`src/rtl/dm_access_ctrl.sv`:
```
// Data-memory access controller: turns byte/half/word load-store requests into
// word read, read-modify-write and word write cycles on a word-only memory port.
module dm_access_ctrl #(
  parameter int MEM_WORDS  = 1024,
  parameter bit BIG_ENDIAN = 1'b0
) (
  input  logic        clk,
  input  logic        rst,
  input  logic        req_valid,
  output logic        req_ready,
  input  logic        req_we,
  input  logic [1:0]  req_size,
  input  logic        req_signed,
  input  logic [31:0] req_addr,
  input  logic [31:0] req_wdata,
  output logic        resp_valid,
  output logic [31:0] resp_rdata,
  output logic        resp_err,
  output logic        mem_wr,
  output logic [31:0] mem_a,
  output logic [31:0] mem_wd,
  input  logic [31:0] mem_dr
);

  localparam logic [1:0] S_IDLE = 2'd0;
  localparam logic [1:0] S_RD   = 2'd1;
  localparam logic [1:0] S_WR   = 2'd2;
  localparam logic [1:0] S_RESP = 2'd3;

  localparam logic [31:0] LP_MEM_WORDS = 32'(MEM_WORDS);

  logic [1:0]  r_state;
  logic [31:0] r_addr;
  logic [1:0]  r_size;
  logic        r_we;
  logic        r_signed;
  logic [31:0] r_wdata;
  logic [31:0] r_buf;
  logic        r_resp_valid;
  logic [31:0] r_resp_rdata;
  logic        r_resp_err;
  logic        w_err;

  // Lane index of a byte offset / half offset, honouring byte order.
  function automatic logic [1:0] f_byte_lane(input logic [1:0] off);
    return BIG_ENDIAN ? ~off : off;
  endfunction

  function automatic logic f_half_lane(input logic off1);
    return BIG_ENDIAN ? ~off1 : off1;
  endfunction

  function automatic logic [31:0] f_merge(input logic [31:0] word, input logic [31:0] wdata,
                                          input logic [1:0] size, input logic [1:0] off);
    logic [31:0] m;
    m = word;
    case (size)
      2'b00:   m[{f_byte_lane(off), 3'b000} +: 8]  = wdata[7:0];
      2'b01:   m[{f_half_lane(off[1]), 4'b0000} +: 16] = wdata[15:0];
      default: m = wdata;
    endcase
    return m;
  endfunction

  function automatic logic [31:0] f_load(input logic [31:0] word, input logic [1:0] size,
                                         input logic sgn, input logic [1:0] off);
    logic [7:0]  b;
    logic [15:0] h;
    b = word[{f_byte_lane(off), 3'b000} +: 8];
    h = word[{f_half_lane(off[1]), 4'b0000} +: 16];
    case (size)
      2'b00:   return {{24{sgn & b[7]}}, b};
      2'b01:   return {{16{sgn & h[15]}}, h};
      default: return word;
    endcase
  endfunction

  always_comb begin
    w_err = (req_size == 2'b11)
          | ((req_size == 2'b01) & req_addr[0])
          | ((req_size == 2'b10) & (|req_addr[1:0]))
          | ({2'b00, req_addr[31:2]} >= LP_MEM_WORDS);
  end

  assign req_ready  = (r_state == S_IDLE);
  assign mem_wr     = (r_state == S_WR) & ~rst;
  assign mem_a      = {r_addr[31:2], 2'b00};
  assign mem_wd     = f_merge(r_buf, r_wdata, r_size, r_addr[1:0]);
  assign resp_valid = r_resp_valid;
  assign resp_rdata = r_resp_rdata;
  assign resp_err   = r_resp_err;

  always_ff @(posedge clk) begin
    if (rst) begin
      r_state      <= S_IDLE;
      r_addr       <= '0;
      r_size       <= '0;
      r_we         <= 1'b0;
      r_signed     <= 1'b0;
      r_wdata      <= '0;
      r_buf        <= '0;
      r_resp_valid <= 1'b0;
      r_resp_rdata <= '0;
      r_resp_err   <= 1'b0;
    end else begin
      r_resp_valid <= 1'b0;
      r_resp_rdata <= '0;
      r_resp_err   <= 1'b0;
      case (r_state)
        S_IDLE: begin
          if (req_valid) begin
            r_addr   <= req_addr;
            r_size   <= req_size;
            r_we     <= req_we;
            r_signed <= req_signed;
            r_wdata  <= req_wdata;
            if (w_err) begin
              r_state      <= S_RESP;
              r_resp_valid <= 1'b1;
              r_resp_err   <= 1'b1;
            end else if (req_we && req_size == 2'b10) begin
              r_state <= S_WR;
            end else begin
              r_state <= S_RD;
            end
          end
        end
        S_RD: begin
          r_buf <= mem_dr;
          if (r_we) begin
            r_state <= S_WR;
          end else begin
            // Extend straight from the memory word; the buffer updates on this same edge.
            r_state      <= S_RESP;
            r_resp_valid <= 1'b1;
            r_resp_rdata <= f_load(mem_dr, r_size, r_signed, r_addr[1:0]);
          end
        end
        S_WR: begin
          r_state      <= S_RESP;
          r_resp_valid <= 1'b1;
        end
        default: r_state <= S_IDLE;
      endcase
    end
  end

endmodule

```
`config.mk`:
```
export PLATFORM = asap7
export DESIGN_NAME = dm_access_ctrl
export DESIGN_NICKNAME = d
export VERILOG_FILES = /design/src/rtl/dm_access_ctrl.sv
export SDC_FILE = /design/constraint.sdc
export NUM_CORES = 1
export LEC_CHECK = 0
export BUFFER_PORTS_ARGS = -buffer_cell BUFx2_ASAP7_75t_R
export CELL_PAD_IN_SITES_DETAIL_PLACEMENT = 1
export CELL_PAD_IN_SITES_GLOBAL_PLACEMENT = 1
export CORE_MARGIN = 2.5
export CORE_UTILIZATION = 35
export CORNER = TC
export CTS_BUF_LIST = BUFx2_ASAP7_75t_R BUFx4_ASAP7_75t_R BUFx8_ASAP7_75t_R
export CTS_CLUSTER_SIZE = 25
export DETAILED_ROUTE_END_ITERATION = 12
export GPL_TIMING_DRIVEN = 0
export PLACE_DENSITY = 0.73
export SYNTH_ARGS = -nofsm -noshare
export SYNTH_HDL_FRONTEND = slang
export SYNTH_SLANG_ARGS = --single-unit
```
`constraint.sdc`:
```
# times in ps, capacitances in fF
create_clock -name clk -period 760 [get_ports clk]
set_input_delay 114 -clock clk [delete_from_list [all_inputs] [get_ports clk]]
set_output_delay 114 -clock clk [all_outputs]
set_load 5 [all_outputs]
```
`asap7_excerpts/config.mk`:
```
# From asap7/config.mk (excerpt)
# A value set with ?= is a default, which the design's own settings replace.
export DONT_USE_CELLS          = *x1p*_ASAP7* *xp*_ASAP7*
export DONT_USE_CELLS          += SDF* ICG*
export MIN_ROUTING_LAYER       ?= M2
export MIN_CLK_ROUTING_LAYER   ?= M4
export MAX_ROUTING_LAYER       ?= M7
```
`asap7_excerpts/tech.lef`:
```
# From asap7/lef/asap7_tech_1x_201209.lef (excerpt)
LAYER M2
  TYPE ROUTING ;
  DIRECTION HORIZONTAL ;
  WIDTH 0.018 ;
  PITCH 0.045 0.036 ;
END M2
LAYER M3
  TYPE ROUTING ;
  DIRECTION VERTICAL ;
  PITCH 0.036 ;
  WIDTH 0.018 ;
END M3
LAYER M4
  TYPE ROUTING ;
  DIRECTION HORIZONTAL ;
  PITCH 0.048 ;
  WIDTH 0.024 ;
END M4
LAYER M5
  TYPE ROUTING ;
  DIRECTION VERTICAL ;
  PITCH 0.048 ;
  WIDTH 0.024 ;
END M5
LAYER M6
  TYPE ROUTING ;
  DIRECTION HORIZONTAL ;
  PITCH 0.064 ;
  WIDTH 0.032 ;
END M6
LAYER M7
  TYPE ROUTING ;
  DIRECTION VERTICAL ;
  PITCH 0.064 ;
  WIDTH 0.032 ;
  TYPE ROUTING ;
  DIRECTION VERTICAL ;
END M7
# From asap7/lef/asap7sc7p5t_28_R_1x_220121a.lef (excerpt)
SITE asap7sc7p5t
  CLASS CORE ;
  SIZE 0.054 BY 0.270 ;
END asap7sc7p5t
```
`asap7_excerpts/setRC.tcl`:
```
# From asap7/setRC.tcl (excerpt)
# Resistance in kohm and capacitance in fF, per um of wire. Final timing uses extracted values instead.
set_layer_rc -layer M2 -resistance 4.62311E-02 -capacitance 1.84542E-01
set_layer_rc -layer M3 -resistance 3.63251E-02 -capacitance 1.53955E-01
set_layer_rc -layer M4 -resistance 2.03083E-02 -capacitance 1.89434E-01
set_layer_rc -layer M5 -resistance 1.93005E-02 -capacitance 1.71593E-01
set_layer_rc -layer M6 -resistance 1.18619E-02 -capacitance 1.76146E-01
set_layer_rc -layer M7 -resistance 1.25311E-02 -capacitance 1.47030E-01
set_wire_rc -signal -resistance 3.23151E-02 -capacitance 1.73323E-01
set_wire_rc -clock -resistance 5.13971E-02 -capacitance 1.44549E-01
```
`asap7_excerpts/cells.lib`:
```
/* Excerpt of the cell library that the flow read, with its values unchanged. Cells: for some kinds
   of gate, the type with the most instances after synthesis (run 1). It also covers part of the
   worst setup path after synthesis (run 1). Some of that path's arcs have their delay table, with
   only the index points near the path's slews and loads. Where several tables fit an arc's edges,
   the slowest sets its delay; tables that set no delay on this path are left out. Units and nominal
   conditions, the same in each file, are given once. Everything else is left out. */
/* asap7/lib/NLDM/asap7sc7p5t_AO_RVT_TT_nldm_211120.lib.gz */
library (asap7sc7p5t_AO_RVT_TT_nldm_211120) {
  delay_model : table_lookup;
  capacitive_load_unit (1,ff);
  leakage_power_unit : "1pW";
  time_unit : "1ps";
  voltage_unit : "1V";
  nom_temperature : 25;
  nom_voltage : 0.7;
  operating_conditions (PVT_0P7V_25C) {
    process : 1;
    temperature : 25;
    voltage : 0.7;
  }
  lu_table_template (delay_template_7x7_x1) {
    variable_1 : input_net_transition;
    variable_2 : total_output_net_capacitance;
  }
  cell (AOI211x1_ASAP7_75t_R) {
    area : 0.17496;
    pin (Y) {
      direction : output;
      function : "(!A1 * !B * !C) + (!A2 * !B * !C)";
      timing () {
        related_pin : "A2";
        timing_sense : negative_unate;
        timing_type : combinational;
        cell_fall (delay_template_7x7_x1) {
          index_1 ("5, 10, 20");
          index_2 ("5.76, 11.52, 23.04");
          values ( \
            "43.9233, 76.7217, 142.139", \
            "45.4955, 78.2914, 143.686", \
            "48.5665, 81.4881, 146.805" \
          );
        }
      }
    }
    pin (A1) {
      direction : input;
      capacitance : 0.821352;
      rise_capacitance : 0.813361;
      fall_capacitance : 0.821352;
    }
    pin (A2) {
      direction : input;
      capacitance : 0.905058;
      rise_capacitance : 0.889274;
      fall_capacitance : 0.905058;
    }
    pin (B) {
      direction : input;
      capacitance : 0.880672;
      rise_capacitance : 0.866963;
      fall_capacitance : 0.880672;
    }
    pin (C) {
      direction : input;
      capacitance : 0.96419;
      rise_capacitance : 0.96419;
      fall_capacitance : 0.96351;
    }
  }
}
/* asap7/lib/NLDM/asap7sc7p5t_INVBUF_RVT_TT_nldm_220122.lib.gz */
library (asap7sc7p5t_INVBUF_RVT_TT_nldm_211120) {
  lu_table_template (delay_template_7x7_x1) {
    variable_1 : input_net_transition;
    variable_2 : total_output_net_capacitance;
  }
  cell (BUFx6f_ASAP7_75t_R) {
    area : 0.1458;
    pin (Y) {
      direction : output;
      function : "A";
      timing () {
        related_pin : "A";
        timing_sense : positive_unate;
        timing_type : combinational;
        cell_fall (delay_template_7x7_x1) {
          index_1 ("80, 160, 320");
          index_2 ("5.76, 11.52");
          values ( \
            "38.1133, 42.1747", \
            "49.6562, 54.0969", \
            "65.5446, 70.569" \
          );
        }
      }
    }
    pin (A) {
      direction : input;
      capacitance : 1.20287;
      rise_capacitance : 1.20169;
      fall_capacitance : 1.20287;
    }
  }
}
/* asap7/lib/NLDM/asap7sc7p5t_OA_RVT_TT_nldm_211120.lib.gz */
library (asap7sc7p5t_OA_RVT_TT_nldm_211120) {
  lu_table_template (delay_template_7x7_x1) {
    variable_1 : input_net_transition;
    variable_2 : total_output_net_capacitance;
  }
  cell (OA211x2_ASAP7_75t_R) {
    area : 0.11664;
    leakage_power () {
      value : 158.446;
    }
    pin (Y) {
      direction : output;
      function : "(A1 * B * C) + (A2 * B * C)";
    }
    pin (A1) {
      direction : input;
      capacitance : 0.488092;
      rise_capacitance : 0.483123;
      fall_capacitance : 0.488092;
    }
    pin (A2) {
      direction : input;
      capacitance : 0.516908;
      rise_capacitance : 0.516651;
      fall_capacitance : 0.516908;
    }
    pin (B) {
      direction : input;
      capacitance : 0.393812;
      rise_capacitance : 0.393812;
      fall_capacitance : 0.387549;
    }
    pin (C) {
      direction : input;
      capacitance : 0.404454;
      rise_capacitance : 0.404454;
      fall_capacitance : 0.395856;
    }
  }
  cell (OA21x2_ASAP7_75t_R) {
    area : 0.10206;
    pin (Y) {
      direction : output;
      function : "(A1 * B) + (A2 * B)";
      timing () {
        related_pin : "B";
        timing_sense : positive_unate;
        timing_type : combinational;
        when : "(A1 * !A2)";
        cell_rise (delay_template_7x7_x1) {
          index_1 ("10, 20");
          index_2 ("2.88, 5.76, 11.52");
          values ( \
            "26.6196, 33.0126, 44.8115", \
            "28.9025, 35.2839, 47.0827" \
          );
        }
      }
    }
    pin (A1) {
      direction : input;
      capacitance : 0.554684;
      rise_capacitance : 0.547145;
      fall_capacitance : 0.554684;
    }
    pin (A2) {
      direction : input;
      capacitance : 0.584891;
      rise_capacitance : 0.583924;
      fall_capacitance : 0.584891;
    }
    pin (B) {
      direction : input;
      capacitance : 0.572654;
      rise_capacitance : 0.572654;
      fall_capacitance : 0.565111;
    }
  }
}
/* asap7/lib/NLDM/asap7sc7p5t_SEQ_RVT_TT_nldm_220123.lib */
library (asap7sc7p5t_SEQ_RVT_TT_nldm_220123) {
  lu_table_template (delay_template_7x7) {
    variable_1 : input_net_transition;
    variable_2 : total_output_net_capacitance;
  }
  cell (DFFHQNx1_ASAP7_75t_R) {
    area : 0.2916;
    leakage_power () {
      value : 229.737;
    }
    pin (QN) {
      direction : output;
      function : "IQN";
      timing () {
        related_pin : "CLK";
        timing_sense : non_unate;
        timing_type : rising_edge;
        cell_rise (delay_template_7x7) {
          index_1 ("5, 10");
          index_2 ("2.88, 5.76");
          values ( \
            "59.6949, 73.0025", \
            "61.4278, 74.7336" \
          );
        }
      }
    }
    pin (CLK) {
      direction : input;
      capacitance : 0.474736;
      rise_capacitance : 0.474467;
      fall_capacitance : 0.474736;
    }
    pin (D) {
      direction : input;
      capacitance : 0.558822;
      rise_capacitance : 0.558822;
      fall_capacitance : 0.555706;
    }
    ff (IQN,IQNN) {
      clocked_on : "CLK";
      next_state : "!D";
    }
  }
}
/* asap7/lib/NLDM/asap7sc7p5t_SIMPLE_RVT_TT_nldm_211120.lib.gz */
library (asap7sc7p5t_SIMPLE_RVT_TT_nldm_211120) {
  lu_table_template (delay_template_7x7_x1) {
    variable_1 : input_net_transition;
    variable_2 : total_output_net_capacitance;
  }
  cell (NAND2x1_ASAP7_75t_R) {
    area : 0.08748;
    leakage_power () {
      value : 91.2355;
    }
    pin (Y) {
      direction : output;
      function : "(!A) + (!B)";
      timing () {
        related_pin : "B";
        timing_sense : negative_unate;
        timing_type : combinational;
        cell_rise (delay_template_7x7_x1) {
          index_1 ("10, 20");
          index_2 ("0.72, 1.44");
          values ( \
            "10.162, 13.1686", \
            "13.3084, 16.7799" \
          );
        }
      }
    }
    pin (A) {
      direction : input;
      capacitance : 0.990183;
      rise_capacitance : 0.990183;
      fall_capacitance : 0.953971;
    }
    pin (B) {
      direction : input;
      capacitance : 0.990331;
      rise_capacitance : 0.988843;
      fall_capacitance : 0.990331;
    }
  }
}
```
Word level (Yosys, flattened, before mapping)
Cells that the tools add are included. W data, S select, Z words.

Multiplexer cells: 13. Shift-type cells: 6. Equal/unequal tests: 7. $add $sub $neg: 2. Reduce and logical (&&, ||, !) cells: 7. Bitwise operators: 11. Magnitude comparators: 1.

Operators by type and width (number): $pmux W32 S2 (2); $bwmux W32 (2); $shift A16 B7 Y32 const A (1); $shift A8 B7 Y32 const A (1); $shiftx A16 B7 Y32 (1); $shiftx A32 B6 Y16 (1); $shiftx A32 B6 Y8 (1); $shiftx A8 B7 Y32 (1); $ge A30 B11 Y1 const B (1); $neg A5 Y7 (2); $eq A2 B1 Y1 const B (3); $eq A2 B2 Y1 const B (3); $mux W2 (3); $pmux W2 S3 (1); $and A1 B1 Y1 (5); $logic_not A2 Y1 (2); $mux W1 (4); $reduce_or A2 Y1 (2); $not A1 Y1 (3); $or A1 B1 Y1 (3); $pmux W1 S3 (1); $reduce_or A3 Y1 (1); $ne A2 B2 Y1 const B (1); $reduce_and A2 Y1 (1); $logic_and A1 B1 Y1 (1).

Flip-flop bits (word level): 136. Output and inout port bits: 100. Logic and storage cells: 57. Bits of input ports: 103.

Logic depth before layout (Yosys ltp)
Gate-level depths: netlist (run 1).

Depth after elaboration: 8. Gate-level depth with buffers: 6. Mapped depth without buffers: 4.

Worst setup path after synthesis (run 1)
No wires, ideal clock.

Path type: reg2out. Start point: reg r_addr[1]. End point: out mem_wd[6]. Data arrival time: 241.5 ps. Stages on the path, launching flop included: 6. Buffers on the path: 2. Required time: 646.0 ps. Slack: 404.5 ps. Path through: DFFHQNx1 -> BUFx6f -> AOI211x1 -> BUFx6f -> NAND2x1 -> OA21x2.

Word-level cells in the longest chain between the ends: 4. Elaborated cells between the ends (all ways): 9.

Ends and longest elaborated chain: start: declaration (RTL line 33) `logic [31:0] r_addr;`; start signal: assignment (RTL line 112) `r_addr <= req_addr;`; $neg A5 Y7, on equally long branches (RTL line 59, 58); $shiftx A16 B7 Y32, or another cell as far along (RTL line 59) `2'b01: m[{f_half_lane(off[1]), 4'b0000} +: 16] = wdata[15:0];`; $bwmux W32, on equally long branches (RTL line 59, 58); $pmux W32 S2 (*) (RTL line 57) `case (size)`; end: declaration (RTL line 21) `output logic [31:0] mem_wd,`.

Every way passes the cells marked *; elsewhere a longest branch is shown, timed or not.

Final worst setup path (run 1)
Start point: reg r_size[0]. End point: out mem_wd[7].

Word-level cells in the longest chain between the ends: 2. Elaborated cells between the ends (all ways): 3.

Ends and longest elaborated chain: start: declaration (RTL line 34) `logic [1:0] r_size;`; start signal: assignment (RTL line 113) `r_size <= req_size;`; $eq A2 B1 Y1 or $logic_not A2 Y1 (tied branches) (RTL line 57); $pmux W32 S2 (*) (RTL line 57).

Marks and branches as above.

Use of the excerpt's cells after synthesis (run 1)
Cells by type: DFFHQNx1 (number 136, total area 39.658 sq um); OA211x2 (number 129, total area 15.047 sq um); NAND2x1 (number 120, total area 10.498 sq um); OA21x2 (number 46, total area 4.695 sq um); BUFx6f (number 3, total area 0.437 sq um); AOI211x1 (number 1, total area 0.175 sq um); other types (19) (number 355, total area 29.379 sq um); all cells (number 790, total area 99.888 sq um).

Slew, load and delay along the worst setup path after synthesis (run 1)
No wires, ideal clock.

Path type: reg2out. Clock arrival at the launching flip-flop: 0.0 ps.

Arcs: DFFHQNx1 (pins CLK->QN, edges rise->rise, input transition 0.0 ps, load capacitance 5.45 fF, cell delay 69.8 ps); BUFx6f (pins A->Y, edges rise->rise, input transition 58.2 ps, load capacitance 6.54 fF, cell delay 30.9 ps); AOI211x1 (pins A2->Y, edges rise->fall, input transition 15.4 ps, load capacitance 7.14 fF, cell delay 55.1 ps); BUFx6f (pins A->Y, edges fall->fall, input transition 99.2 ps, load capacitance 6.66 fF, cell delay 41.5 ps); NAND2x1 (pins B->Y, edges fall->rise, input transition 15.7 ps, load capacitance 0.57 fF, cell delay 11.3 ps); OA21x2 (pins B->Y, edges rise->rise, input transition 16.8 ps, load capacitance 5.00 fF, cell delay 32.9 ps).

Data arrival time: 241.5 ps. Required time: 646.0 ps. Slack: 404.5 ps.

==> results by group, run 1 <==
Outcome
  – Run status: complete, no violations

Drt
  – M2 Wirelength: 1208 um
  – Vias per Instance: 7.261
  – Number of nets still failing antenna checks after routing: 0
  – Total number of vias: 8314
  – Total length of routed M4 wires: 532 um
  – 1st-pass router iterations: 4
  – Routed wire length per instance: 2.900 um
  – Drt initial violations: 253
  – Post-route DRC violation count: 0
  – M3 wire len: 1388 um
  – Detailed-route wire length: 3320 um

Clock tree
  – Hold buffer count at CTS: 0
  – Number of H-tree levels: 4
  – Total number of clock tree sinks: 136
  – Number of buffers inserted during clock tree synthesis: 17
  – Clk Latency, worst-skew pair: 79 ps
  – TritonCTS clock tree: built
  – Clock tree buffer depth: 2
  – Clock root cell: BUFx4
  – Clock slew at the register clock pins of the worst setup and hold paths: 20 ps
  – Post-cts repair resize count: 0
  – Count of buffers added by post-CTS timing repair for setup: 0

Synth
  – Register bit count reported by yosys: 136
  – Most frequently used cell type in the post-synthesis netlist: DFFHQNx1
  – Top cells by count, synth: DFFHQNx1, OA211x2, NAND2x1, INVx1, BUFx2
  – Leading cell types by total area after synthesis: DFFHQNx1, OA211x2, NAND2x1, BUFx2, INVx1
  – YS warnings: 1
  – Primary FF master, synth: DFFHQNx1
  – Yosys top cell by area: DFFHQNx1
  – Part of the Yosys area used for sequential elements: 39.70%
  – Netlist area before placement: 99.89 um2
  – Synth Instances: 790
  – Mean post-synth cell area: 0.1264 um2
  – Count of different cell masters after synthesis: 25
  – Area share of the largest cell type after synthesis: 39.70%
  – Async SR Flop Fraction: 0%

Placement
  – Half-perimeter wire length after placement: 2717 um
  – Buffers on Ports: 200
  – Final Wtd Congestion: 0.5706

STA
  – Max Clock Freq: 2066 MHz
  – Setup-failing EPs final: 0
  – Worst Skew: 5.103 ps
  – Number of endpoints with negative hold slack in the final report: 0
  – Minimum clock period after layout: 484.1 ps
  – Final worst-path cycle share: 63.69%
  – Setup TNS after final layout: 0 ps
  – Transition time at the pin with the least slew margin: 119.2 ps
  – Unrepaired setup endpoints after global routing: no
  – Final Max Tran Viols: 0
  – Worst relative slew slack: 62.74%

Power
  – Internal power consumption: 485.1 uW
  – Share of power burned in the clock network: 23.2%
  – Share of total power consumed by net switching: 37.06%
  – Combinational share of power: 39.6%
  – LEAKAGE: 110.4 nW
  – Power density normalized to cell area: 6298 nW/um2
  – Power spent charging and discharging nets: 285.7 uW
  – IR Drop Worst-Case VDD: 1.499 mV
  – Power share of the sequential group: 37.1%

Global route
  – Residual overflow from global routing: 0
  – Vias in the first global route: 7830
  – Global-route wire length before repair: 4748 um
  – Maximum number of pins on one net before global-route repair: 17
  – Total Routing Usage GR: 8.119%

Worst setup path
  – Required time at the worst-slack endpoint: 646 ps
  – Critical Path AT: 370 ps
  – Critical path peak fanout: 10
  – CP Cell Sequence: INVx1 > AOI211x1 > BUFx6f > NAND2x1 > OA21x2 > BUFx2
  – Sort of element at the end of the critical path: output pin
  – Largest stage delay on the critical path: 76 ps
  – Startpoint type of the worst setup path: flip-flop
  – CP Class: flip-flop to output pin
  – CP max stage cell: DFFHQNx1

Floorplan
  – Horizontal die dimension: 21.89 um
  – Count of standard-cell rows: 61
  – Area of the die: 479.3 um2
  – Initial cell density of the core: 36.00%
  – Standard cell core area: 277.5 um2
  – Die Y-Extent: 21.89 um
  – I/O pin cnt: 203

Final layout
  – Utilization after layout: 44.12%
  – Ratio of cells with drive above 1 in the final layout: 53.47%
  – Fillers: 1866
  – Count of antenna diodes in the layout: 0
  – Layout overhead on the synthesized area: 22.55%
  – Final Net Count: 1113

Run
  – Count of maximum capacitance violations: 0

Worst hold path
  – Type of the tightest min-delay check: input port to flip-flop
==> sequential cells by signal, summed over array words and instances (netlist names) <==
signal,flops
r_buf,32
r_addr,32
r_wdata,32
r_we,1
r_size,2
resp_rdata,32
r_state,2
r_signed,1
resp_valid,1
resp_err,1
==> final cells by class <==
class / instances / area (um2) / area share (%)
clock inverters: 13 / 1.196 / 0.9767
multi-input cells: 442 / 47.75 / 39.01
flip-flops and latches: 136 / 39.66 / 32.40
inverters: 114 / 4.986 / 4.073
plain buffers: 97 / 7.450 / 6.086
tie cells: 2 / 0.08748 / 0.07146
well taps: 122 / 3.558 / 2.906
repair buffers: 200 / 14.58 / 11.91
clock buffers: 19 / 3.149 / 2.573
==> path summary, 6_finish.rpt <==
check,from,to,slack (ps),cells past startpoint
worst max-delay path,r_size[0],mem_wd[7],276,6
worst max register to register,r_size[1],resp_rdata[15],483,5
worst min-delay path,req_addr[9],r_addr[9],64,2
worst min register to register,r_buf[13],r_buf[13],77,2
==> per-stage QoR <==
stage                     instances  total power, mW  hold WS (ps)  setup slack (ps)  area (um2)
final                          1145           0.7709         64.48             275.9       122.4
after global routing           1145           0.7962         58.60             257.9       122.4
after CTS                      1145           0.7751         62.50             273.4       122.4
after detailed placement       1113           0.5999         76.37             359.9       118.1
after global placement         1113           0.5986         76.25             358.8       118.1
after floorplan                 791           0.5238         74.53             404.5       99.93
==> kinds of logic after synthesis <==
group,count (synthesis),share of synthesized area (%)
flip-flops,136,39.70
AND/OR/NAND/NOR,169,15.12
buffers and inverters,211,12.45
other,1,0.04379
AO/OA/AOI/OAI,273,32.68
==> cell usage in the layout, fill, tap and decap left out, types with 3 or more instances in the layout <==
cell,Yosys,routed
OA211x2,129,129
AND3x1,12,12
BUFx3,11,11
BUFx6f,3,3
AO22x1,16,16
INVx1,114,114
AO21x1,22,22
BUFx8,0,17
OA21x2,46,46
AO221x1,9,9
BUFx2,83,284
AO32x1,8,8
DFFHQNx1,136,136
NAND2x1,120,120
AO222x2,23,23
OR3x1,9,9
INVx5,0,4
AND2x2,16,16
OR4x1,8,8
INVx6,0,3
AOI21x1,16,16
==> critical path, delay by kind of cell (launching register included) <==
kind	cells	cell delay, ps
buffers and inverters	3	109
AOI/OAI and AO/OA	2	89
DFF	1	76
and+or+nand+nor	1	12
==> metal layers <==
layer / track usage [%] / share of wire (%)
M2: 16.55 / 36
M3: 14.42 / 42
M4: 6.067 / 16
M5: 3.194 / 5.7
M6: 0 / 0
M7: 0 / 0
==> power by group through the flow <==
stage / sequential, mW / combinational [mW] / clock, mW
floorplan: 0.290 / 0.234 / 0
global placement: 0.293 / 0.305 / 0
detailed placement: 0.293 / 0.306 / 0
CTS: 0.286 / 0.308 / 0.181
global route: 0.288 / 0.320 / 0.188
finish: 0.286 / 0.306 / 0.179
No activity file was read; power rests on OpenSTA's default activity.
==> run 2: changes to the inputs <==
ABC_AREA = 1   (was default)
PLACE_DENSITY = 0.76   (was 0.73)
clock period = 426 ps   (was 760 ps; I/O delays follow)
==> run 2 against run 1 <==
Compared with the run above:
- synthesized area increased by 4.8%
- sequential share of layout area decreased by 2.1 points
- critical path type unchanged
- wire length increased by 3.8%
- register-to-register slack got worse by 360 ps
- flip-flop and latch count unchanged
- combinational power increased by 39%
- design area increased by 7.1%
- synthesized cell count increased by 8.7%
- critical endpoint is now mem_wd[1]
- die area increased by 3.7%
- largest power group is now sequential cells
- global-route usage about the same
==> results by group, run 2 <==
Drt
  – Vias per Instance: 6.798 (-6.4%)
  – Detailed-route wire length: 3446 um (+3.8%)
  – Number of nets still failing antenna checks after routing: 0 (unchanged)
  – Total length of routed M4 wires: 442 um (-17%)
  – Routed wire length per instance: 2.737 um (-5.6%)
  – Post-route DRC violation count: 0 (unchanged)
  – M3 wire len: 1565 um (+13%)
  – Total number of vias: 8559 (+2.9%)
  – M2 Wirelength: 1230 um (+1.8%)
  – 1st-pass router iterations: 4 (unchanged)
  – Drt initial violations: 115 (-55%)

Synth
  – Synthesized-area fraction occupied by ao, oa, aoi and oai cells: 35.40% (+2.7 points)
  – Synth Instances: 859 (+8.7%)
  – Async SR Flop Fraction: 0% (unchanged)
  – Yosys top cell by area: DFFHQNx1
  – Main combinational cell family by area after synthesis: compound AO/OA/AOI/OAI gates
  – Mean post-synth cell area: 0.1219 um2 (-3.6%)
  – Most frequently used cell type in the post-synthesis netlist: OA21x2
  – Primary FF master, synth: DFFHQNx1
  – Simple-gate portion of the synthesized area: 14.90% (-0.22 points)
  – Top cells by count, synth: OA21x2, DFFHQNx1, INVx1, NAND2x1, BUFx2
  – Count of different cell masters after synthesis: 25 (unchanged)
  – Register bit count reported by yosys: 136 (unchanged)
  – Area share of the largest cell type after synthesis: 37.88% (-1.8 points)
  – YS warnings: 1 (unchanged)
  – Netlist area before placement: 104.7 um2 (+4.8%)
  – Part of the Yosys area used for sequential elements: 37.88% (-1.8 points)
  – Adder and majority cell fraction of the synthesized area: 0% (unchanged)
  – Synthesized-area fraction occupied by xor and xnor cells: 0% (unchanged)
  – Leading cell types by total area after synthesis: DFFHQNx1, OA21x2, NAND2x1, AO21x1, BUFx2

Floorplan
  – I/O pin cnt: 203 (unchanged)
  – Initial cell density of the core: 35.73% (-0.27 points)
  – Die Y-Extent: 22.29 um (+1.8%)
  – Standard cell core area: 293.0 um2 (+5.6%)
  – Count of standard-cell rows: 63 (+3.3%)
  – Horizontal die dimension: 22.29 um (+1.8%)
  – Area of the die: 497.0 um2 (+3.7%)

Power
  – IR Drop Worst-Case VDD: 2.808 mV (+87%)
  – LEAKAGE: 121.2 nW (+9.8%)
  – Combinational share of power: 35.5% (-4.1 points)
  – Internal power consumption: 766.4 uW (+58%)
  – Share of total power consumed by net switching: 35.94% (-1.1 points)
  – Power spent charging and discharging nets: 430.1 uW (+51%)
  – Power density normalized to cell area: 9130 nW/um2 (+45%)
  – Share of power burned in the clock network: 26.0% (+2.8 points)
  – Power share of the sequential group: 38.5% (+1.4 points)

STA
  – Worst relative slew slack: 70.11% (+7.4 points)
  – Minimum clock period after layout: 415.4 ps
  – Unrepaired setup endpoints after global routing: yes
  – Final worst-path cycle share: 97.52%
  – Worst Skew: 4.555 ps (-0.5488 ps)
  – Number of endpoints with negative hold slack in the final report: 0 (unchanged)
  – Max Clock Freq: 2407 MHz
  – Hold Slack: 6.860 ps (-57.62 ps)
  – Transition time at the pin with the least slew margin: 95.63 ps (-23.59 ps)
  – Worst Slack Setup Final: 10.58 ps (-265.4 ps)
  – Setup-failing EPs final: 0 (unchanged)
  – Final Max Tran Viols: 0 (unchanged)

Clock tree
  – Number of H-tree levels: 4 (unchanged)
  – Clock tree buffer depth: 2 (unchanged)
  – Clock slew at the register clock pins of the worst setup and hold paths: 18 ps (-2 ps)
  – Clk Latency, worst-skew pair: 80 ps (about the same)
  – Clock root cell: BUFx4
  – Number of buffers inserted during clock tree synthesis: 17 (unchanged)
  – TritonCTS clock tree: built
  – Total number of clock tree sinks: 136 (unchanged)

Worst setup path
  – Worst reg2reg startpoint: r_size[1]
  – CP Class: flip-flop to output pin
  – Largest stage delay on the critical path: 60 ps (-16 ps)
  – CP Cell Sequence: INVx1 > BUFx2 > BUFx2 > OA211x2 > OAI22x1 > BUFx2
  – Required time at the worst-slack endpoint: 362 ps (-284 ps)
  – Dominant cell type by count on the critical path: BUFx2
  – Critical Path AT: 352 ps (-19 ps)
  – Startpoint type of the worst setup path: flip-flop
  – Worst R2R Setup Slack: 123 ps (-360 ps)
  – CP max stage cell: DFFHQNx1
  – Sort of element at the end of the critical path: output pin
  – Start point of the critical path: r_addr[1]
  – Critical path peak fanout: 10 (unchanged)

Final layout
  – Layout overhead on the synthesized area: 25.21%
  – Final Net Count: 1223 (+9.9%)
  – Count of antenna diodes in the layout: 0 (unchanged)
  – Ratio of cells with drive above 1 in the final layout: 49.78% (-3.7 points)
  – Most common library cell in the layout ignoring fill and taps: BUFx2
  – Final cell count without fillers: 1259 (+10%)
  – Utilization after layout: 44.73% (+0.62 points)
  – Top library cells by usage in the layout, fill and taps aside: BUFx2, OA21x2, DFFHQNx1
  – Fillers: 2013 (+7.9%)

Run
  – Count of maximum capacitance violations: 0 (unchanged)

Global route
  – Global-route wire length before repair: 4923 um (+3.7%)
  – Residual overflow from global routing: 0 (unchanged)
  – Total Routing Usage GR: 8.160% (+0.042 points)
  – Maximum number of pins on one net before global-route repair: 17 (unchanged)
  – Vias in the first global route: 8157 (+4.2%)

Placement
  – Final Wtd Congestion: 0.5733 (+0.47%)
  – Total placed cells including tap cells: 1186 (+6.6%)
  – Setup Slack @ Placement: 85.08 ps (-274.8 ps)
  – Buffers on Ports: 200 (unchanged)
  – Half-perimeter wire length after placement: 2763 um (+1.7%)

Outcome
  – Run status: complete, no violations

Worst hold path
  – Type of the tightest min-delay check: input port to flip-flop
  – Launch instance of the worst min-delay path: req_wdata[17]
==> run 2: cell count changes after synthesis, moves of 31 or more <==
| cell | previous run | this run |
|---|---|---|
| AO21x1 | 22 | 76 |
| AOI21x1 | 16 | 47 |
| AOI22x1 | 0 | 32 |
| NOR2x1 | 1 | 42 |
| OA211x2 | 129 | 30 |
| OA21x2 | 46 | 146 |
==> run 2: cells by family (layout without fill, tap and decap cells) <==
logic type             Yosys count  in the layout
AO/OA/AOI/OAI                  345            345
AND/OR/NAND/NOR                171            171
other                            1              2
buffers and inverters          206            479
flip-flops                     136            136
==> run 2: final cells by class <==
type                       count  area, um2  share of cell area [%]
buffer                        93      7.392                   5.640
clock buffer                  18      2.974                   2.269
clock inverter                14      1.618                   1.235
inverter                     113      5.074                   3.871
multi-input combinational    516      52.72                   40.22
sequential                   136      39.66                   30.26
tap                          126      3.674                   2.803
tie                            2    0.08748                 0.06674
timing repair buffer         241      17.88                   13.64
==> run 2: power groups by stage <==
stage	Sequential [mW]	Clock [mW]	Combinational, mW
global placement	0.474	0	0.408
CTS	0.461	0.316	0.412
global route	0.462	0.328	0.444
detailed placement	0.475	0	0.410
finish	0.461	0.311	0.424
floorplan	0.470	0	0.310
==> run 2: critical path: cells and delay by family, from the launching register on <==
family	cells	cell delay [ps]
buffers and inverters	4	148
DFF	1	60
AOI/OAI and AO/OA	2	60
==> run 2: routing by layer <==
| layer | share of wire [%] | vias to the layer above | GRT usage [%] |
|---|---|---|---|
| M4 | 13 | 129 | 5.405 |
| M5 | 5.9 | 2 | 3.892 |
| M6 | 0.087 | 0 | 0 |
| M2 | 36 | 4646 | 15.61 |
| M3 | 45 | 451 | 15.28 |
| M1 | - | 3331 | - |
| M7 | 0 | - | 0 |
==> run 2: through the flow <==
step / power, mW / TNS, ps / area (um2)
floorplan: 0.7795 / 0 / 104.7
global placement: 0.8823 / 0 / 123.0
detailed placement: 0.8843 / 0 / 123.0
CTS: 1.190 / 0 / 127.6
global route: 1.234 / -46.17 / 131.1
finish: 1.197 / 0 / 131.1
==> run 2: what timing repair did <==
| item | CTS | global route |
|---|---|---|
| hold buffers | 0 | 29 |
| pin swaps | 0 | 1 |
| endpoints found under the setup margin | 8 | 28 |
| resized for setup | 4 | 8 |
| endpoints found under the hold margin | 0 | 29 |
| setup buffers | 0 | 12 |
==> run 2: final timing paths <==
path | endpoint | cells past startpoint
worst max-delay path | mem_wd[1] | 6
worst min-delay path | r_wdata[17] | 2
worst max register to register | resp_rdata[21] | 9
worst min register to register | r_buf[31] | 1
==> run 3: changes to the inputs <==
PLACE_DENSITY = default   (was 0.76)
PLACE_DENSITY_LB_ADDON = 0.1   (was default)
==> run 3 against run 2 <==
Compared with the run above:
- design area shrank 0.69%
- via count shrank 1.5%
- first-iteration DRC count shrank 6.1%
- setup slack gained 1.7 ps
- worst hold slack lost 0.35 ps
- clock power grew 5%
- largest cell class unchanged
- largest power group unchanged
==> results by group, run 3 (same netlist as run 2, synthesis figures left out) <==
Clock tree
  – TritonCTS clock tree: built
  – Total number of clock tree sinks: 136 (unchanged)
  – Number of H-tree levels: 4 (unchanged)
  – Clock slew at the register clock pins of the worst setup and hold paths: 23 ps (+5 ps)
  – Clock tree buffer depth: 2 (unchanged)
  – Number of buffers inserted during clock tree synthesis: 17 (unchanged)
  – Clk Latency, worst-skew pair: 79 ps (about the same)
  – Clock root cell: BUFx4

Floorplan
  – Horizontal die dimension: 22.29 um (unchanged)
  – Count of standard-cell rows: 63 (unchanged)
  – Standard cell core area: 293.0 um2 (unchanged)
  – Area of the die: 497.0 um2 (unchanged)
  – I/O pin cnt: 203 (unchanged)
  – Initial cell density of the core: 35.73% (unchanged)
  – Die Y-Extent: 22.29 um (unchanged)

Placement
  – Setup Slack @ Placement: 83.54 ps (-1.541 ps)
  – Buffers on Ports: 200 (unchanged)
  – Final Wtd Congestion: 0.5424 (-5.4%)
  – Half-perimeter wire length after placement: 2851 um (+3.2%)
  – Post-place instance area: 123.0 um2 (unchanged)

Drt
  – 1st-pass router iterations: 4 (unchanged)
  – Total length of routed M4 wires: 406 um (-8.1%)
  – Post-route DRC violation count: 0 (unchanged)
  – Drt initial violations: 108 (-6.1%)
  – Total number of vias: 8428 (-1.5%)
  – Number of nets still failing antenna checks after routing: 0 (unchanged)
  – M3 wire len: 1582 um (+1.1%)
  – M2 Wirelength: 1339 um (+8.9%)
  – Routed wire length per instance: 2.847 um (+4.0%)
  – Vias per Instance: 6.802 (about the same)
  – Detailed-route wire length: 3528 um (+2.4%)

Global route
  – Maximum number of pins on one net before global-route repair: 17 (unchanged)
  – M2 track demand over resource in global routing: 16.88% (+1.3 points)
  – Residual overflow from global routing: 0 (unchanged)
  – Busiest layer in global routing: M2
  – Total Routing Usage GR: 8.373% (+0.21 points)
  – M4 track demand over resource: 4.787% (-0.62 points)
  – M3 Use GR: 15.84% (+0.55 points)
  – Global-route wire length before repair: 5030 um (+2.2%)
  – Vias in the first global route: 7958 (-2.4%)

Worst hold path
  – Worst hold path depth: 2 (unchanged)
  – Type of the tightest min-delay check: input port to flip-flop
  – Launch instance of the worst min-delay path: req_addr[31]
  – Hold worst-path end: r_addr[31]

Outcome
  – Run status: complete, no violations

Power
  – IR Drop Worst-Case VDD: 2.305 mV (-18%)
  – Power spent charging and discharging nets: 440.8 uW (+2.5%)
  – LEAKAGE: 120.2 nW (-0.82%)
  – Share of power burned in the clock network: 27.0% (+1.0 points)
  – Power density normalized to cell area: 9269 nW/um2 (+1.5%)
  – Power, Total: 1.207 mW (+0.83%)
  – Internal power consumption: 765.7 uW (about the same)
  – Combinational share of power: 34.7% (-0.8 points)
  – Power share of the sequential group: 38.3% (-0.2 points)
  – Share of total power consumed by net switching: 36.53% (+0.59 points)

Worst setup path
  – Worst reg2reg startpoint: r_state[1]
  – Critical Path AT: 350 ps (-2 ps)
  – Worst R2R Setup Slack: 148 ps (+25 ps)
  – Startpoint type of the worst setup path: flip-flop
  – CP Class: flip-flop to output pin
  – Critical path peak fanout: 10 (unchanged)
  – Reg-to-Reg End: resp_rdata[13]
  – Worst-case reg-to-reg path depth: 7 (-2)
  – Required time at the worst-slack endpoint: 362 ps (about the same)
  – Sort of element at the end of the critical path: output pin

Final layout
  – Count of antenna diodes in the layout: 0 (unchanged)
  – Final Net Count: 1204 (-1.6%)
  – Design Area, Final: 130.2 um2 (-0.69%)
  – Top library cells by usage in the layout, fill and taps aside: BUFx2, OA21x2, DFFHQNx1
  – Most common library cell in the layout ignoring fill and taps: BUFx2
  – Layout overhead on the synthesized area: 24.35%
  – Utilization after layout: 44.42% (-0.31 points)
  – Ratio of cells with drive above 1 in the final layout: 48.61% (-1.2 points)

STA
  – Final worst-path cycle share: 97.11% (-0.40 points)
  – Worst Skew: 5.062 ps (+0.5071 ps)
  – Final Max Tran Viols: 0 (unchanged)
  – Number of endpoints with negative hold slack in the final report: 0 (unchanged)
  – Max Clock Freq: 2417 MHz (+0.42%)
  – Transition time at the pin with the least slew margin: 92.61 ps (-3.030 ps)
  – Worst Slack Setup Final: 12.30 ps (+1.718 ps)
  – Unrepaired setup endpoints after global routing: yes
  – Minimum clock period after layout: 413.7 ps (-1.718 ps)
  – Setup-failing EPs final: 0 (unchanged)
  – Worst relative slew slack: 71.06% (+0.95 points)

Run
  – Count of maximum capacitance violations: 0 (unchanged)
==> run 3: timing repair <==
action                     in CTS  in global routing
pin swaps                       0                  1
setup buffers                   0                 13
setup endpoints to repair      10                 19
cloned                          0                  1
gates resized for setup         2                  9
hold endpoints to repair        0                  8
hold buffers                    0                  8
==> run 3: worst max path at each step <==
stage	from	depth (start not counted)	endpoint	slack (ps)
2_1_floorplan	r_size[1]	8	mem_wd[0]	124
3_3_place_gp	r_size[0]	8	mem_wd[20]	83
3_5_place_dp	r_size[0]	8	mem_wd[29]	84
4_1_cts	r_size[1]	9	mem_wd[2]	3
5_1_grt	r_size[1]	9	mem_wd[26]	-0.4
6_report	r_size[1]	9	mem_wd[3]	12
==> run 3: cell type report <==
cell class	instances	area, um2
multi-input combinational	516	52.66
timing repair buffer	222	16.52
tie	2	0.08748
sequential	136	39.66
clock inverter	14	2.260
buffer	93	7.363
clock buffer	17	2.901
fill	2048	162.8
tap	126	3.674
inverter	113	5.045
==> run 3: metrics by stage <==
step	setup TNS (ps)	std cells	hold slack, ps
final	0	1239	6.509
after global routing	-0.4237	1239	0.5804
after CTS	0	1217	2.195
after detailed placement	0	1186	57.09
after global placement	0	1186	56.73
after floorplan	0	860	53.68
==> run 3: routing by layer <==
metal | vias to the layer above | part of all wire (%)
M1 | 3292 | -
M2 | 4561 | 38
M3 | 455 | 45
M4 | 118 | 12
M5 | 2 | 5.6
M6 | 0 | 0
M7 | - | 0
==> run 3: power groups by stage <==
stage	Combinational, mW	Clock [mW]	Sequential, mW
after global placement	0.409	0	0.475
after CTS	0.411	0.330	0.462
after global routing	0.440	0.342	0.463
after detailed placement	0.410	0	0.475
final	0.419	0.326	0.462
after floorplan	0.310	0	0.470
==> run 3: worst max-delay path: stages, from the launching register on <==
cell	delay, ps
DFFHQNx1	56
BUFx6f	23
INVx4	12
AO21x1	27
BUFx6f	22
AO21x1	30
BUFx6f	25
BUFx12f	21
AO21x1	20
BUFx2	28
